**src/rtl/bus_pkg.sv**
```systemverilog
// Shared definitions for the bus master request controller.
package bus_pkg;

  localparam int unsigned BUS_ADDR_W = 8;
  localparam int unsigned BUS_DATA_W = 32;
  localparam int unsigned BUS_LEN_W  = 4;

  typedef enum logic [1:0] {
    StIdle   = 2'd0,
    StReq    = 2'd1,
    StXfer   = 2'd2,
    StRdTail = 2'd3
  } bus_state_e;

endpackage

```
**src/rtl/bus_beat_cnt.sv**
```systemverilog
// Beat index for one burst, last-beat flag and wrapped beat address.
module bus_beat_cnt
  import bus_pkg::*;
#(
  parameter int unsigned ADDR_W = BUS_ADDR_W,
  parameter int unsigned LEN_W  = BUS_LEN_W
) (
  input  logic              i_clk,
  input  logic              i_reset_n,
  input  logic              i_clr,
  input  logic              i_inc,
  input  logic [ADDR_W-1:0] i_base,
  input  logic [LEN_W-1:0]  i_len,
  output logic              o_last,
  output logic [ADDR_W-1:0] o_addr
);

  logic [LEN_W-1:0] r_idx;

  // Beat index: cleared on command accept, advanced once per issued beat.
  always_ff @(posedge i_clk) begin
    if (!i_reset_n) begin
      r_idx <= '0;
    end else if (i_clr) begin
      r_idx <= '0;
    end else if (i_inc) begin
      r_idx <= r_idx + LEN_W'(1);
    end
  end

  assign o_last = (r_idx == i_len);
  // Address wraps naturally at the bus address width.
  assign o_addr = i_base + ADDR_W'(r_idx);

endmodule

```
**src/rtl/bus_master_ctrl.sv**
```systemverilog
// Master-side bus request controller: takes a burst command, requests the bus,
// issues one beat per granted cycle and returns read data to the engine.
module bus_master_ctrl
  import bus_pkg::*;
#(
  parameter int unsigned ADDR_W = BUS_ADDR_W,
  parameter int unsigned DATA_W = BUS_DATA_W,
  parameter int unsigned LEN_W  = BUS_LEN_W
) (
  input  logic              i_clk,
  input  logic              i_reset_n,
  input  logic              i_cmd_valid,
  output logic              o_cmd_ready,
  input  logic              i_cmd_wr,
  input  logic [ADDR_W-1:0] i_cmd_addr,
  input  logic [LEN_W-1:0]  i_cmd_len,
  input  logic [DATA_W-1:0] i_wr_data,
  output logic              o_wr_pop,
  output logic [DATA_W-1:0] o_rd_data,
  output logic              o_rd_valid,
  output logic              o_done,
  output logic              o_m_req,
  input  logic              i_m_grt,
  output logic              o_m_wr,
  output logic [ADDR_W-1:0] o_m_addr,
  output logic [DATA_W-1:0] o_m_dout,
  input  logic [DATA_W-1:0] i_m_din
);

  bus_state_e        r_state;
  logic              r_wr;
  logic [ADDR_W-1:0] r_base;
  logic [LEN_W-1:0]  r_len;
  logic              r_cmd_ready;
  logic              r_m_req;
  logic              r_rd_valid;
  logic              r_done;

  logic              w_accept;
  logic              w_in_xfer;
  logic              w_beat;
  logic              w_last;
  logic              w_last_beat;
  logic [ADDR_W-1:0] w_addr;

  assign w_accept    = (r_state == StIdle) && i_cmd_valid;
  assign w_in_xfer   = (r_state == StXfer);
  // A beat goes out on every granted XFER cycle; ungranted cycles stall.
  assign w_beat      = w_in_xfer && i_m_grt;
  assign w_last_beat = w_beat && w_last;

  bus_beat_cnt #(
    .ADDR_W (ADDR_W),
    .LEN_W  (LEN_W)
  ) u_beat_cnt (
    .i_clk     (i_clk),
    .i_reset_n (i_reset_n),
    .i_clr     (w_accept),
    .i_inc     (w_beat),
    .i_base    (r_base),
    .i_len     (r_len),
    .o_last    (w_last),
    .o_addr    (w_addr)
  );

  // Burst sequencing plus the registered handshake/status outputs.
  always_ff @(posedge i_clk) begin
    if (!i_reset_n) begin
      r_state     <= StIdle;
      r_wr        <= 1'b0;
      r_base      <= '0;
      r_len       <= '0;
      r_cmd_ready <= 1'b1;
      r_m_req     <= 1'b0;
      r_rd_valid  <= 1'b0;
      r_done      <= 1'b0;
    end else begin
      // Slave answers a read one cycle after the address; done lands the
      // cycle after the final beat for both directions.
      r_rd_valid <= w_beat && !r_wr;
      r_done     <= w_last_beat;
      unique case (r_state)
        StIdle: begin
          if (i_cmd_valid) begin
            r_wr        <= i_cmd_wr;
            r_base      <= i_cmd_addr;
            r_len       <= i_cmd_len;
            r_cmd_ready <= 1'b0;
            r_m_req     <= 1'b1;
            r_state     <= StReq;
          end
        end
        StReq: begin
          if (i_m_grt) r_state <= StXfer;
        end
        StXfer: begin
          if (w_last_beat) begin
            r_m_req <= 1'b0;
            if (r_wr) begin
              r_cmd_ready <= 1'b1;
              r_state     <= StIdle;
            end else begin
              r_state <= StRdTail;
            end
          end
        end
        StRdTail: begin
          r_cmd_ready <= 1'b1;
          r_state     <= StIdle;
        end
        default: r_state <= StIdle;
      endcase
    end
  end

  assign o_cmd_ready = r_cmd_ready;
  assign o_m_req     = r_m_req;
  assign o_done      = r_done;
  assign o_rd_valid  = r_rd_valid;
  assign o_rd_data   = r_rd_valid ? i_m_din : '0;
  assign o_m_wr      = w_beat && r_wr;
  assign o_wr_pop    = w_beat && r_wr;
  assign o_m_addr    = w_in_xfer ? w_addr : '0;
  assign o_m_dout    = w_in_xfer ? i_wr_data : '0;

endmodule

```
**config.mk**
```make
export PLATFORM = ihp-sg13g2
export DESIGN_NAME = bus_master_ctrl
export DESIGN_NICKNAME = d
export VERILOG_FILES = /design/src/rtl/bus_pkg.sv /design/src/rtl/bus_beat_cnt.sv /design/src/rtl/bus_master_ctrl.sv
export SDC_FILE = /design/constraint.sdc
export NUM_CORES = 1
export LEC_CHECK = 0
export BUFFER_PORTS_ARGS = -buffer_cell sg13g2_buf_2
export CORE_MARGIN = 35
export CORE_UTILIZATION = 43
export CTS_BUF_LIST = sg13g2_buf_4 sg13g2_buf_8
export DETAILED_ROUTE_END_ITERATION = 12
export GPL_TIMING_DRIVEN = 0
export PLACE_DENSITY = 0.83
export SETUP_SLACK_MARGIN = 0.2
export SLEW_MARGIN = 20
export SYNTH_ARGS = -nofsm -noshare
export SYNTH_HDL_FRONTEND = slang
export SYNTH_HIERARCHICAL = 1
export SYNTH_SLANG_ARGS = --single-unit
```
**constraint.sdc**
```tcl
create_clock -name i_clk -period 1.4 [get_ports i_clk]
set_clock_uncertainty 0.15 [all_clocks]
set_input_delay 0.07 -clock i_clk [delete_from_list [all_inputs] [get_ports i_clk]]
set_output_delay 0.07 -clock i_clk [all_outputs]
set_load 0.01 [all_outputs]
```
## Word-level counts from Yosys, hierarchy flattened

Cells that the tools add are included.

| storage, ports and cells | value |
|---|---|
| ROM bits | 0 |
| bits in latches | 0 |
| register bits | 23 |
| output and inout port bits | 78 |
| input port bits | 81 |
| memory bits (writable) | 0 |
| memories kept | 0 |

| cells by class | value |
|---|---|
| shift-type cells | 0 |
| multiplexer cells | 15 |
| $add $sub $neg | 2 |
| equality and inequality tests | 8 |
| reduce and logical (&&, ||, !) cells | 14 |
| multipliers | 0 |
| order comparisons | 0 |
| bitwise logic cells | 1 |
| div/mod/pow operators | 0 |

Operator list:

| operator | count |
|---|---|
| $mux W32 | 2 |
| $add A8 B4 Y8 | 1 |
| $mux W2 | 4 |
| $mux W8 | 1 |
| $pmux W2 S4 | 1 |
| $ne A2 B2 Y1 const B | 3 |
| $reduce_and A3 Y1 | 2 |
| $logic_and A1 B1 Y1 | 5 |
| $mux W1 | 5 |
| $add A4 B1 Y4 const B | 1 |
| $eq A2 B2 Y1 const B | 2 |
| $eq A4 B4 Y1 | 1 |
| $reduce_and A4 Y1 | 1 |
| $pmux W1 S3 | 1 |
| $reduce_bool A3 Y1 | 1 |
| $eq A2 B1 Y1 const B | 1 |
| $logic_not A2 Y1 | 1 |
| $ne A2 B1 Y1 const B | 1 |
| $pmux W1 S2 | 1 |
| $reduce_and A2 Y1 | 1 |
| $reduce_bool A2 Y1 | 1 |
| $reduce_or A2 Y1 | 1 |
| $logic_not A1 Y1 | 1 |
| $not A1 Y1 | 1 |

## Depth between registers and ports, before layout

Gate-level depths: netlist of the first run.

| logic depth | value |
|---|---|
| word-level depth | 5 |
| mapped depth | 7 |

## Hierarchy

The synthesis of the first run kept the hierarchy.

By module, submodules not included:

| module | area an instance (sq um) | instances | cells an instance |
|---|---|---|---|
| bus_master_ctrl | 2367.8 | 1 | 171 |
| bus_beat_cnt | 751.2 | 1 | 51 |

## Worst setup path after synthesis of the first run

OpenSTA, ideal clock, no wires.

| path | value |
|---|---|
| path kind | flip-flop to output port |
| start | reg u_beat_cnt.r_idx[0] |
| end | out o_m_addr[5] |
| arrival | 1.036 ns |
| buffers on the path | 1 |
| stages on the path, launching flop included | 8 |
| setup slack | 0.144 ns |
| cells stage by stage | dfrbpq_1 -> buf_16 -> and3_1 -> o21ai_1 -> a221oi_1 -> o21ai_1 -> xnor2_1 -> and2_1 |

| on the way | value |
|---|---|
| cells in the longest elaborated chain, start to end | 2 |

RTL lines:

| what | RTL line | text |
|---|---|---|
| start: declaration | bus_beat_cnt.sv:18 | `logic [LEN_W-1:0] r_idx;` |
| start signal: assignment | bus_beat_cnt.sv:27 | `r_idx <= r_idx + LEN_W'(1);` |
| $add A8 B4 Y8 | bus_beat_cnt.sv:33 | `assign o_addr = i_base + ADDR_W'(r_idx);` |
| named net w_addr[5] | bus_master_ctrl.sv:44 | `logic [ADDR_W-1:0] w_addr;` |
| $mux W8 | bus_master_ctrl.sv:123 | `assign o_m_addr = w_in_xfer ? w_addr : '0;` |
| end: declaration | bus_master_ctrl.sv:25 | `output logic [ADDR_W-1:0] o_m_addr,` |

The timed path passes the listed nets, and every way through them passes these cells.

## Final worst setup path of the first run

Ends and elaborated chain as after synthesis.

==> flow_summary_export.csv, run 1 <==
group,metric,value,unit
status,outcome,"finished with violations",
status,violations,"negative setup slack",
cts,insertion_delay,0.20,ns
global_routing,grt_usage,7.24,%
pwr,power,0.00164,W
place,io_buffers,158,
critical_path,start_kind,"flip-flop",
timing,rsz0062_at_grt,"yes",
timing,max_slew_margin,91.8,%
timing,fmax,604,MHz
final_layout,fin_nets,532,
cts,cts.sinks,23,
final_layout,antennaDiodeCount,0,
floorplanning,rows,21,
floorplanning,die_area,24100,µm²
critical_path,critPathCapture,"o_m_addr[5]",
critical_path,crit_path_max_fanout,4,
final_layout,multiInputGateArea,1820,µm²
route,routed_wl,14400,µm
timing,drv_fanout,0,
synth,syn_inst,222,
hold_path,hp-class,"input port to flip-flop",
critical_path,worstPathArrival,1.44,ns
critical_path,rr_startpoint,"u_beat_cnt/r_idx[0]",
final_layout,stdcell_area,5600,µm²
floorplanning,nWellTaps,0,
global_routing,grt_max_degree,9,
cts,cts_max_level,2,
synth,synth.distinct_cells,28,
synth,synth-seq-area-share,36.1,%
global_routing,grt.overflow.total,0,
place,dp.final_hpwl,12100,µm
critical_path,ff2ff_setup_slack,-0.15,ns
final_layout,final_common_cell,"buf_2",
cts,cts.path.max_buffers,2,
floorplanning,die_w,155,µm
timing,min_period,1.66,ns
place,placed_area,4800,µm²
run,maxCapViolCount,0,
final_layout,final_cell_mix,"165 x buf_2, 89 x and2_1, 23 x tiehi",
synth,synth-main-ff-cell,"dfrbpq_1",
route,drc,0,
critical_path,critPathRequiredTime,1.18,ns
final_layout,syn_to_final_growth,79.6,%
floorplanning,pin_count,159,
global_routing,first_global_vias,2088,
timing,hold_violations,0,
pwr,power.leakage,127,nW
floorplanning,core_area,6740,µm²
floorplanning,initial_utilization,46.2,%
critical_path,r2r_cells,10,
critical_path,criticalPathCategory,"flip-flop to primary output",
final_layout,register_area,1130,µm²
critical_path,crit_path_end_kind,"primary output",
cts,cts_buffers,5,
place,place.gp.congestion,0.631,
route,drt-initial-drc-count,150,
timing,setup_viol,11,
route,num_vias,2272,
synth,synth_area_leaders,"dfrbpq_1 36%, and2_1 26%, xnor2_1 4.2%, xor2_1 4.2%, mux2_1 3.5%",
timing,timing.final.crit_share,118,%
cts,cts_tree,"built",
global_routing,antenna_found_initial,0,
timing,maxSlewViolCount,0,
final_layout,final_layout_size_suffix_gt1_share,43.8,%
floorplanning,die_h,155,µm
global_routing,grt_pass1_wl,18300,µm
timing,fin_ws,-0.256,ns
critical_path,timing.critical_path.from,"u_beat_cnt/r_idx[0]",
route,drtAntennaViolNets,0,
synth,avgSynthCellArea,14.0,µm²
synth,synth-warning-count,4,
cts,clockRootBuffer,"buf_4",
route,via_per_inst,5.03,
route,wl_per_cell,31.9,µm
cts,cts.clk_slew.worst_paths,0.05,ns
pwr,p_per_area,292,nW/µm²
route,firstDrtPassIters,4,
critical_path,worstReg2RegEnd,"r_state[0]",
synth,syn_area,3120,µm²
final_layout,nFillCells,280,
synth,synth_top_area_share,36.1,%
pwr,irDropWorstVdd,3.86,mV
synth,synth_seq_cells,23,
synth,synth_largest_area_cell,"dfrbpq_1",
timing,tightest_slew,0.206,ns
-- final cells by class --
type | instances | area share (%)
repair buffers | 201 | 38.1
multi-input cells | 178 | 32.5
flip-flops and latches | 23 | 20.2
plain buffers | 14 | 4.15
tie cells | 23 | 2.98
clock buffers | 5 | 1.30
inverters | 5 | 0.486
clock inverters | 3 | 0.291
-- registers in the layout (all words and copies together) (netlist names) --
register	count
r_wr	1
u_beat_cnt/r_idx	4
o_done	1
o_cmd_ready	1
r_len	4
r_state	2
r_base	8
o_m_req	1
o_rd_valid	1
-- synth_stat cells (all sizes together) (4+ instances only) --
library cell,count
nand3,9
a21oi,9
xor2,9
dfrbpq,23
inv,5
mux2,6
buf,14
o21ai,11
xnor2,9
nor2,11
and2,90
nor2b,4
-- what timing repair did --
| action | in CTS | in global routing |
|---|---|---|
| setup buffers | 9 | 5 |
| cloned | 0 | 0 |
| pin swaps | 9 | 14 |
| hold buffers | 16 | 0 |
| endpoints found under the hold margin | 18 | 0 |
| setup endpoints to repair | 50 | 72 |
| gates resized for setup | 24 | 22 |
-- worst min path at each step --
stage,slack [ns],startpoint,cells past startpoint,to
final,0.01,i_reset_n,3,o_done
after detailed placement,0.11,i_cmd_len[3],3,r_len[3]
after CTS,0.002,i_reset_n,3,o_done
after global placement,0.10,i_cmd_wr,3,r_wr
after global routing,0.007,i_reset_n,3,o_done
after floorplan,0.03,i_cmd_len[3],2,r_len[3]
-- worst max-delay path, stage by stage, from the launching register on --
cell and delay [ns]:
dfrbpq_2 0.21, buf_16 0.08, buf_16 0.06, and3_1 0.10, o21ai_1 0.08, a221oi_1 0.19, buf_2 0.15, o21ai_1 0.09
xnor2_1 0.09, and2_1 0.10, buf_2 0.09
-- metrics by stage --
| stage | TNS (ns) | util (%) | instances | hold slack [ns] | setup slack (ns) |
|---|---|---|---|---|---|
| 2_1_floorplan | 0 | - | 243 | 0.0339 | 0.161 |
| 6_report | -1.61 | 83.1 | 452 | 0.0124 | -0.256 |
| 5_1_grt | -2.34 | 83.1 | 452 | 0.00724 | -0.335 |
| 4_1_cts | -1.09 | 79.8 | 447 | 0.00207 | -0.202 |
| 3_5_place_dp | -1.09 | 71.2 | 414 | 0.109 | -0.238 |
| 3_3_place_gp | 0 | 69.8 | 401 | 0.101 | 0.0172 |
-- power by group --
group | total [W] | switching [W] | internal (W)
registers | 0.000957 | 0.0000224 | 0.000935
logic | 0.000381 | 0.000155 | 0.000225
clock network | 0.000298 | 0.000159 | 0.000138
total | 0.00164 | 0.000337 | 0.00130
-- logic make-up (layout without fill, tap and decap cells) --
family / count (synthesis) / in the layout / share of synthesized area, %
AO/OA/AOI/OAI: 25 / 25 / 7.97
XOR/XNOR: 18 / 18 / 8.38
buffers and inverters: 19 / 228 / 5.93
flip-flops: 23 / 23 / 36.1
multiplexers: 6 / 6 / 3.49
other: 2 / 23 / 0.465
AND/OR/NAND/NOR: 129 / 129 / 37.6
-- metal layers --
layer	routed length (µm)	GRT usage (%)	vias to the layer above	part of all wire, %
Metal5	0	0	-	0
Metal4	290	0	0	2.0
Metal3	6120	11.2	57	42
Metal2	8010	18.5	1041	56
Metal1	-	-	1174	-
Note: power is estimated with default switching activity, not from simulation.
==> run 2, diff against run 1 <==
--- a/config.mk
+++ b/config.mk
@@ -6,12 +6,14 @@
 export NUM_CORES = 1
 export LEC_CHECK = 0
 export BUFFER_PORTS_ARGS = -buffer_cell sg13g2_buf_2
+export CELL_PAD_IN_SITES_DETAIL_PLACEMENT = 0
+export CELL_PAD_IN_SITES_GLOBAL_PLACEMENT = 2
 export CORE_MARGIN = 35
-export CORE_UTILIZATION = 43
+export CORE_UTILIZATION = 22
 export CTS_BUF_LIST = sg13g2_buf_4 sg13g2_buf_8
 export DETAILED_ROUTE_END_ITERATION = 12
 export GPL_TIMING_DRIVEN = 0
-export PLACE_DENSITY = 0.83
+export PLACE_DENSITY = 0.8
 export SETUP_SLACK_MARGIN = 0.2
 export SLEW_MARGIN = 20
 export SYNTH_ARGS = -nofsm -noshare
==> run 2 against run 1 <==
Against the previous run:
- the flow still finishes with violations (negative setup slack)
- hold slack better by 0.030 ns
- sequential cell count unchanged
- global-route usage is 2.3 points lower
- cell count is 0.66% higher
- critical endpoint is now o_m_addr[7]
- highest routed layer unchanged
==> flow_summary_export.csv, run 2 (same netlist as run 1, synthesis figures left out) <==
group,metric,value,unit
timing,fmax,620,MHz
route,routed-wl-metal3,6460,µm
route,drtAntennaViolNets,0,
final_layout,stdcell_area,5780,µm²
place,dpl_worst_slack,-0.258,ns
route,via_per_inst,4.68,
timing,drv_fanout,0,
final_layout,syn_to_final_growth,85.2,%
hold_path,whs_path_depth,3,
cts,insertion_delay,0.19,ns
final_layout,utilization,43.0,%
route,wl_per_cell,30.6,µm
global_routing,grt_pass1_wl,18600,µm
timing,rsz0062_at_grt,"yes",
status,violations,"negative setup slack",
critical_path,ff2ff_setup_slack,-0.19,ns
route,dr_wl_metal4,99,µm
critical_path,worstPathArrival,1.39,ns
critical_path,r2r_cells,10,
hold_path,hold_end,"r_base[5]",
timing,fin_ws,-0.213,ns
cts,cts.sinks,23,
final_layout,reg.largest.list,"r_base x8, r_len x4, u_beat_cnt/r_idx x4",
critical_path,critPathRequiredTime,1.18,ns
cts,cts_tree,"built",
status,outcome,"finished with violations",
pwr,p_per_area,283,nW/µm²
timing,hold_violations,0,
place,place.gp.congestion,0.638,
cts,cts.clk_slew.worst_paths,0.05,ns
timing,max_slew_margin,92.2,%
pwr,irDropWorstVdd,3.19,mV
route,wl_metal2,7380,µm
route,num_vias,2128,
timing,timing.final.crit_share,115,%
floorplanning,die_h,189,µm
timing,setup_viol,11,
place,io_buffers,158,
critical_path,cpPeakStageDelay,0.21,ns
critical_path,crit_path_end_kind,"primary output",
route,drt-initial-drc-count,75,
final_layout,antennaDiodeCount,0,
final_layout,final_common_cell,"buf_2",
hold_path,hp-class,"input port to flip-flop",
cts,clockRootBuffer,"buf_4",
floorplanning,pin_count,159,
critical_path,critPathTopFamily,"buffers and inverters",
critical_path,start_kind,"flip-flop",
timing,holdWs,0.0428,ns
timing,min_period,1.61,ns
route,routed_wl,13900,µm
run,maxCapViolCount,0,
final_layout,largest-register,"r_base",
critical_path,crit_path_max_fanout,4,
floorplanning,nWellTaps,0,
floorplanning,die_w,189,µm
timing,finalSetupTns,-1.57,ns
final_layout,fin_nets,537,
global_routing,grt_usage,4.90,%
floorplanning,die_area,35700,µm²
route,firstDrtPassIters,4,
route,drc,0,
critical_path,worstPathCellList,"buf_16, buf_16, and3_1, o21ai_1, a221oi_1, buf_2, o21ai_1, xnor2_1, and2_1, buf_8",
hold_path,min_from,"i_reset_n",
cts,cts_buffers,5,
final_layout,final_layout_size_suffix_gt1_share,43.5,%
floorplanning,core_area,13400,µm²
final_layout,largest_register_ff_count,8,
critical_path,worstReg2RegEnd,"o_cmd_ready",
global_routing,first_global_vias,2208,
global_routing,grt_max_degree,9,
cts,cts_max_level,2,
place,placed_area,4800,µm²
floorplanning,initial_utilization,23.2,%
final_layout,final_cell_mix,"166 x buf_2, 89 x and2_1, 23 x tiehi",
floorplanning,rows,30,
critical_path,path_buf_inv,4,
critical_path,cp_slowest_cell,"dfrbpq_2",
place,dp.final_hpwl,11900,µm
pwr,power.leakage,531,nW
cts,cts.path.max_buffers,2,
global_routing,grt.overflow.total,0,
global_routing,antenna_found_initial,0,
timing,maxSlewViolCount,0,
timing,tightest_slew,0.196,ns
critical_path,criticalPathCategory,"flip-flop to primary output",
critical_path,rr_startpoint,"u_beat_cnt/r_idx[0]",
## run 2: power breakdown
group | internal, W | switching (W) | total, W
Clock | 0.000134 | 0.000142 | 0.000277
Combinational | 0.000247 | 0.000152 | 0.000399
Sequential | 0.000935 | 0.0000230 | 0.000958
Total | 0.00132 | 0.000317 | 0.00163
## run 2: layout make-up
cell class | instances | area [µm²]
Clock buffer | 5 | 72.6
Tie cell | 23 | 167
Clock inverter | 1 | 5.44
Sequential cell | 23 | 1130
Fill cell | 857 | 7670
Timing Repair Buffer | 206 | 2280
Multi-Input combinational cell | 178 | 1810
Inverter | 5 | 27.2
Buffer | 14 | 278
## run 2: worst register-to-register path, stage delays in order (launching register included)
cell and delay (ns):
dfrbpq_2 0.20, buf_16 0.08, buf_16 0.07, buf_1 0.10
buf_16 0.09, buf_16 0.07, xor2_1 0.10, nor4_2 0.19
nand3_1 0.16, a221oi_1 0.16, nand2b_1 0.10
## run 2: timing repair
action	CTS	global route
pin swaps	4	20
setup buffers	13	6
endpoints found under the hold margin	18	0
gates resized for setup	28	24
hold buffers	16	0
endpoints found under the setup margin	50	71
## run 2: how the worst max path moves through the flow
stage          cells after the start                 from           to  slack (ns)
2_1_floorplan                      7  u_beat_cnt/r_idx[0]  o_m_addr[5]        0.16
3_3_place_gp                       8  u_beat_cnt/r_idx[0]  o_m_addr[5]      -0.004
3_5_place_dp                       9  u_beat_cnt/r_idx[0]  o_m_addr[5]       -0.26
4_1_cts                           10  u_beat_cnt/r_idx[0]  o_m_addr[7]       -0.23
5_1_grt                           10  u_beat_cnt/r_idx[0]  o_m_addr[6]       -0.32
6_report                          10  u_beat_cnt/r_idx[0]  o_m_addr[7]       -0.21
## run 2: routing by layer
layer	up-vias	track usage, %	part of all wire (%)
Metal5	-	0	0
Metal4	0	0	0.71
Metal3	23	8.27	46
Metal2	932	11.6	53
Metal1	1173	-	-
## run 2: per-stage QoR
stage	cells	power, W
after CTS	449	0.00162
after detailed placement	414	0.00126
final	455	0.00163
after global routing	455	0.00170
after floorplan	243	0.00110
after global placement	401	0.00125
==> run 3, diff against run 2 <==
--- a/config.mk
+++ b/config.mk
@@ -5,15 +5,16 @@
 export SDC_FILE = /design/constraint.sdc
 export NUM_CORES = 1
 export LEC_CHECK = 0
+export ABC_AREA = 1
 export BUFFER_PORTS_ARGS = -buffer_cell sg13g2_buf_2
 export CELL_PAD_IN_SITES_DETAIL_PLACEMENT = 0
 export CELL_PAD_IN_SITES_GLOBAL_PLACEMENT = 2
 export CORE_MARGIN = 35
-export CORE_UTILIZATION = 22
+export CORE_UTILIZATION = 21
 export CTS_BUF_LIST = sg13g2_buf_4 sg13g2_buf_8
 export DETAILED_ROUTE_END_ITERATION = 12
 export GPL_TIMING_DRIVEN = 0
-export PLACE_DENSITY = 0.8
+export PLACE_DENSITY = 0.81
 export SETUP_SLACK_MARGIN = 0.2
 export SLEW_MARGIN = 20
 export SYNTH_ARGS = -nofsm -noshare
==> run 3 against run 2 <==
Against the previous run:
- the flow still finishes with violations (negative setup slack)
- synthesized cell count grew 18%
- cell count grew 11%
- hold slack got worse by 0.030 ns
- clock power is essentially flat
- clock-buffer cell count stayed put
- utilization is 1.9 points lower
- cell area grew 1.3%
- via count increased by 5.0%
- first-iteration DRC count decreased by 16%
- sequential power rose by 22%
- sequential share of layout area down 0.15 points
- largest power group is now combinational cells
==> flow_summary_export.csv, run 3 <==
group,metric,value,unit
synth,synthTopCellsByCount,"52 x inv_1, 46 x nand2_1, 43 x nor2b_1, 23 x dfrbpq_1, 18 x a21oi_1",
cts,cts_buffers,5,
final_layout,multiInputGateArea,1680,µm²
place,dp.final_hpwl,11800,µm
timing,max_slew_margin,93.5,%
pwr,p_per_area,536,nW/µm²
final_layout,fin_nets,586,
floorplanning,initial_utilization,21.9,%
synth,syn_area,3110,µm²
final_layout,antennaDiodeCount,0,
timing,hold_violations,0,
final_layout,syn_to_final_growth,88.0,%
floorplanning,rows,31,
hold_path,hp-class,"input port to flip-flop",
synth,synth-seq-area-share,36.2,%
timing,maxSlewViolCount,0,
cts,clockRootBuffer,"buf_4",
pwr,irDropWorstVdd,5.89,mV
pwr,power,0.00313,W
run,maxCapViolCount,0,
synth,synth-main-ff-cell,"dfrbpq_1",
floorplanning,nWellTaps,0,
synth,synth.distinct_cells,26,
route,num_vias,2235,
synth,synth-warning-count,4,
global_routing,first_global_vias,2216,
cts,cts.clk_slew.worst_paths,0.05,ns
floorplanning,die_h,192,µm
critical_path,crit_path_end_kind,"primary output",
timing,fmax,692,MHz
global_routing,grt_max_degree,9,
critical_path,critPathRequiredTime,1.18,ns
final_layout,final_cell_mix,"167 x buf_2, 51 x inv_1, 43 x nand2_1",
floorplanning,core_area,14200,µm²
floorplanning,die_w,192,µm
final_layout,largest_register_ff_count,8,
synth,synth_seq_cells,23,
final_layout,final_layout_size_suffix_gt1_share,47.2,%
global_routing,grt_pass1_wl,17800,µm
route,routed_wl,13700,µm
route,firstDrtPassIters,4,
timing,drv_fanout,0,
synth,synth_area_leaders,"dfrbpq_1 36%, nor2b_1 13%, nand2_1 11%, inv_1 9.1%, a21oi_1 5.3%",
final_layout,largest-register,"r_base",
route,drt-initial-drc-count,63,
cts,cts.path.max_buffers,2,
critical_path,crit_path_max_fanout,2,
timing,fin_ws,-0.0461,ns
critical_path,criticalPathCategory,"flip-flop to primary output",
place,io_buffers,158,
critical_path,start_kind,"flip-flop",
route,drtAntennaViolNets,0,
final_layout,reg.largest.list,"r_base x8, r_len x4, u_beat_cnt/r_idx x4",
route,drc,0,
floorplanning,pin_count,159,
global_routing,grt.overflow.total,0,
timing,rsz0062_at_grt,"yes",
synth,synth_most_common_cell,"inv_1",
synth,avgSynthCellArea,11.9,µm²
cts,cts.sinks,23,
timing,setup_viol,4,
cts,cts_max_level,2,
synth,syn_inst,262,
final_layout,nFillCells,936,
timing,timing.final.crit_share,103,%
final_layout,final_common_cell,"buf_2",
floorplanning,die_area,36700,µm²
pwr,power.leakage,563,nW
synth,synth_largest_area_cell,"dfrbpq_1",
timing,min_period,1.45,ns
timing,tightest_slew,0.163,ns
status,outcome,"finished with violations",
global_routing,grt_usage,4.62,%
status,violations,"negative setup slack",
route,wl_per_cell,27.2,µm
final_layout,register_area,1140,µm²
place,place.gp.congestion,0.614,
cts,cts_tree,"built",
critical_path,worstPathArrival,1.23,ns
cts,insertion_delay,0.19,ns
place,dpl_worst_slack,-0.0598,ns
synth,synth_top_area_share,36.2,%
global_routing,antenna_found_initial,0,
route,via_per_inst,4.43,
==> run 3: cell families (layout without fill, tap and decap cells) <==
group                     count (synthesis)  in the layout  share of synthesized area, %
xor gates and xnor gates                 12             12                          5.60
DFF                                      23             23                          36.2
buffers and inverters                    67            288                          13.5
other                                     2             23                         0.467
AOI/OAI and AO/OA                        35             35                          10.6
and+or+nand+nor                         123            123                          33.5
==> run 3: layout make-up <==
cell class	count	share of cell area [%]
inverters	53	5.09
flip-flops and latches	23	19.5
clock buffers	5	1.24
clock inverters	1	0.0931
plain buffers	14	4.25
tie cells	23	2.85
multi-input cells	170	28.7
repair buffers	215	38.3
==> run 3: stage by stage <==
| step | TNS, ns | std cells | area (µm²) | hold WS, ns | util (%) |
|---|---|---|---|---|---|
| 6_report | -0.0945 | 504 | 5850 | 0.0128 | 41.1 |
| 5_1_grt | -0.599 | 504 | 5850 | 0.0243 | 41.1 |
| 4_1_cts | -0.102 | 489 | 5290 | 0.00319 | 37.2 |
| 3_5_place_dp | -0.0598 | 454 | 4790 | 0.132 | 33.7 |
| 3_3_place_gp | 0 | 441 | 4700 | 0.128 | 33.0 |
| 2_1_floorplan | 0 | 283 | 3260 | 0.0418 | - |
==> run 3: timing repair <==
action	CTS	global route
hold buffers	15	0
gates cloned	0	0
hold endpoints to repair	17	0
gates resized for setup	27	64
setup endpoints to repair	85	78
pin swaps	7	6
setup buffers	14	15
==> run 3: per-layer routing <==
| metal | part of all wire [%] | vias up | GRT usage (%) | wire (µm) |
|---|---|---|---|---|
| Metal5 | 0 | - | 0 | 0 |
| Metal2 | 55 | 963 | 11.6 | 7580 |
| Metal3 | 44 | 11 | 7.37 | 6050 |
| Metal1 | - | 1261 | - | - |
| Metal4 | 0.46 | 0 | 0 | 63 |
==> run 3: path summary, 6_finish.rpt <==
kind / start / endpoint / slack [ns] / cells past startpoint
setup / recovery: r_base[0] / o_m_addr[2] / -0.05 / 10
setup reg to reg: u_beat_cnt/r_idx[1] / r_state[0] / 0.13 / 8
hold / removal: i_m_grt / o_rd_valid / 0.01 / 3
hold reg to reg: o_m_req / o_m_req / 0.15 / 2
==> run 3: critical path, cell delays in order (launching register included) <==
cell and delay, ns:
dfrbpq_2 0.21, nand2_2 0.05, o21ai_1 0.12, buf_1 0.10
buf_1 0.07, buf_1 0.06, buf_1 0.06, buf_1 0.07
xor2_1 0.10, nor2b_1 0.10, buf_2 0.10
==> run 3: report_power, final <==
group | total, W | switching, W | internal (W)
clock | 0.000280 | 0.000146 | 0.000134
combinational | 0.00168 | 0.000736 | 0.000947
sequential | 0.00117 | 0.0000738 | 0.00110
total | 0.00313 | 0.000955 | 0.00218
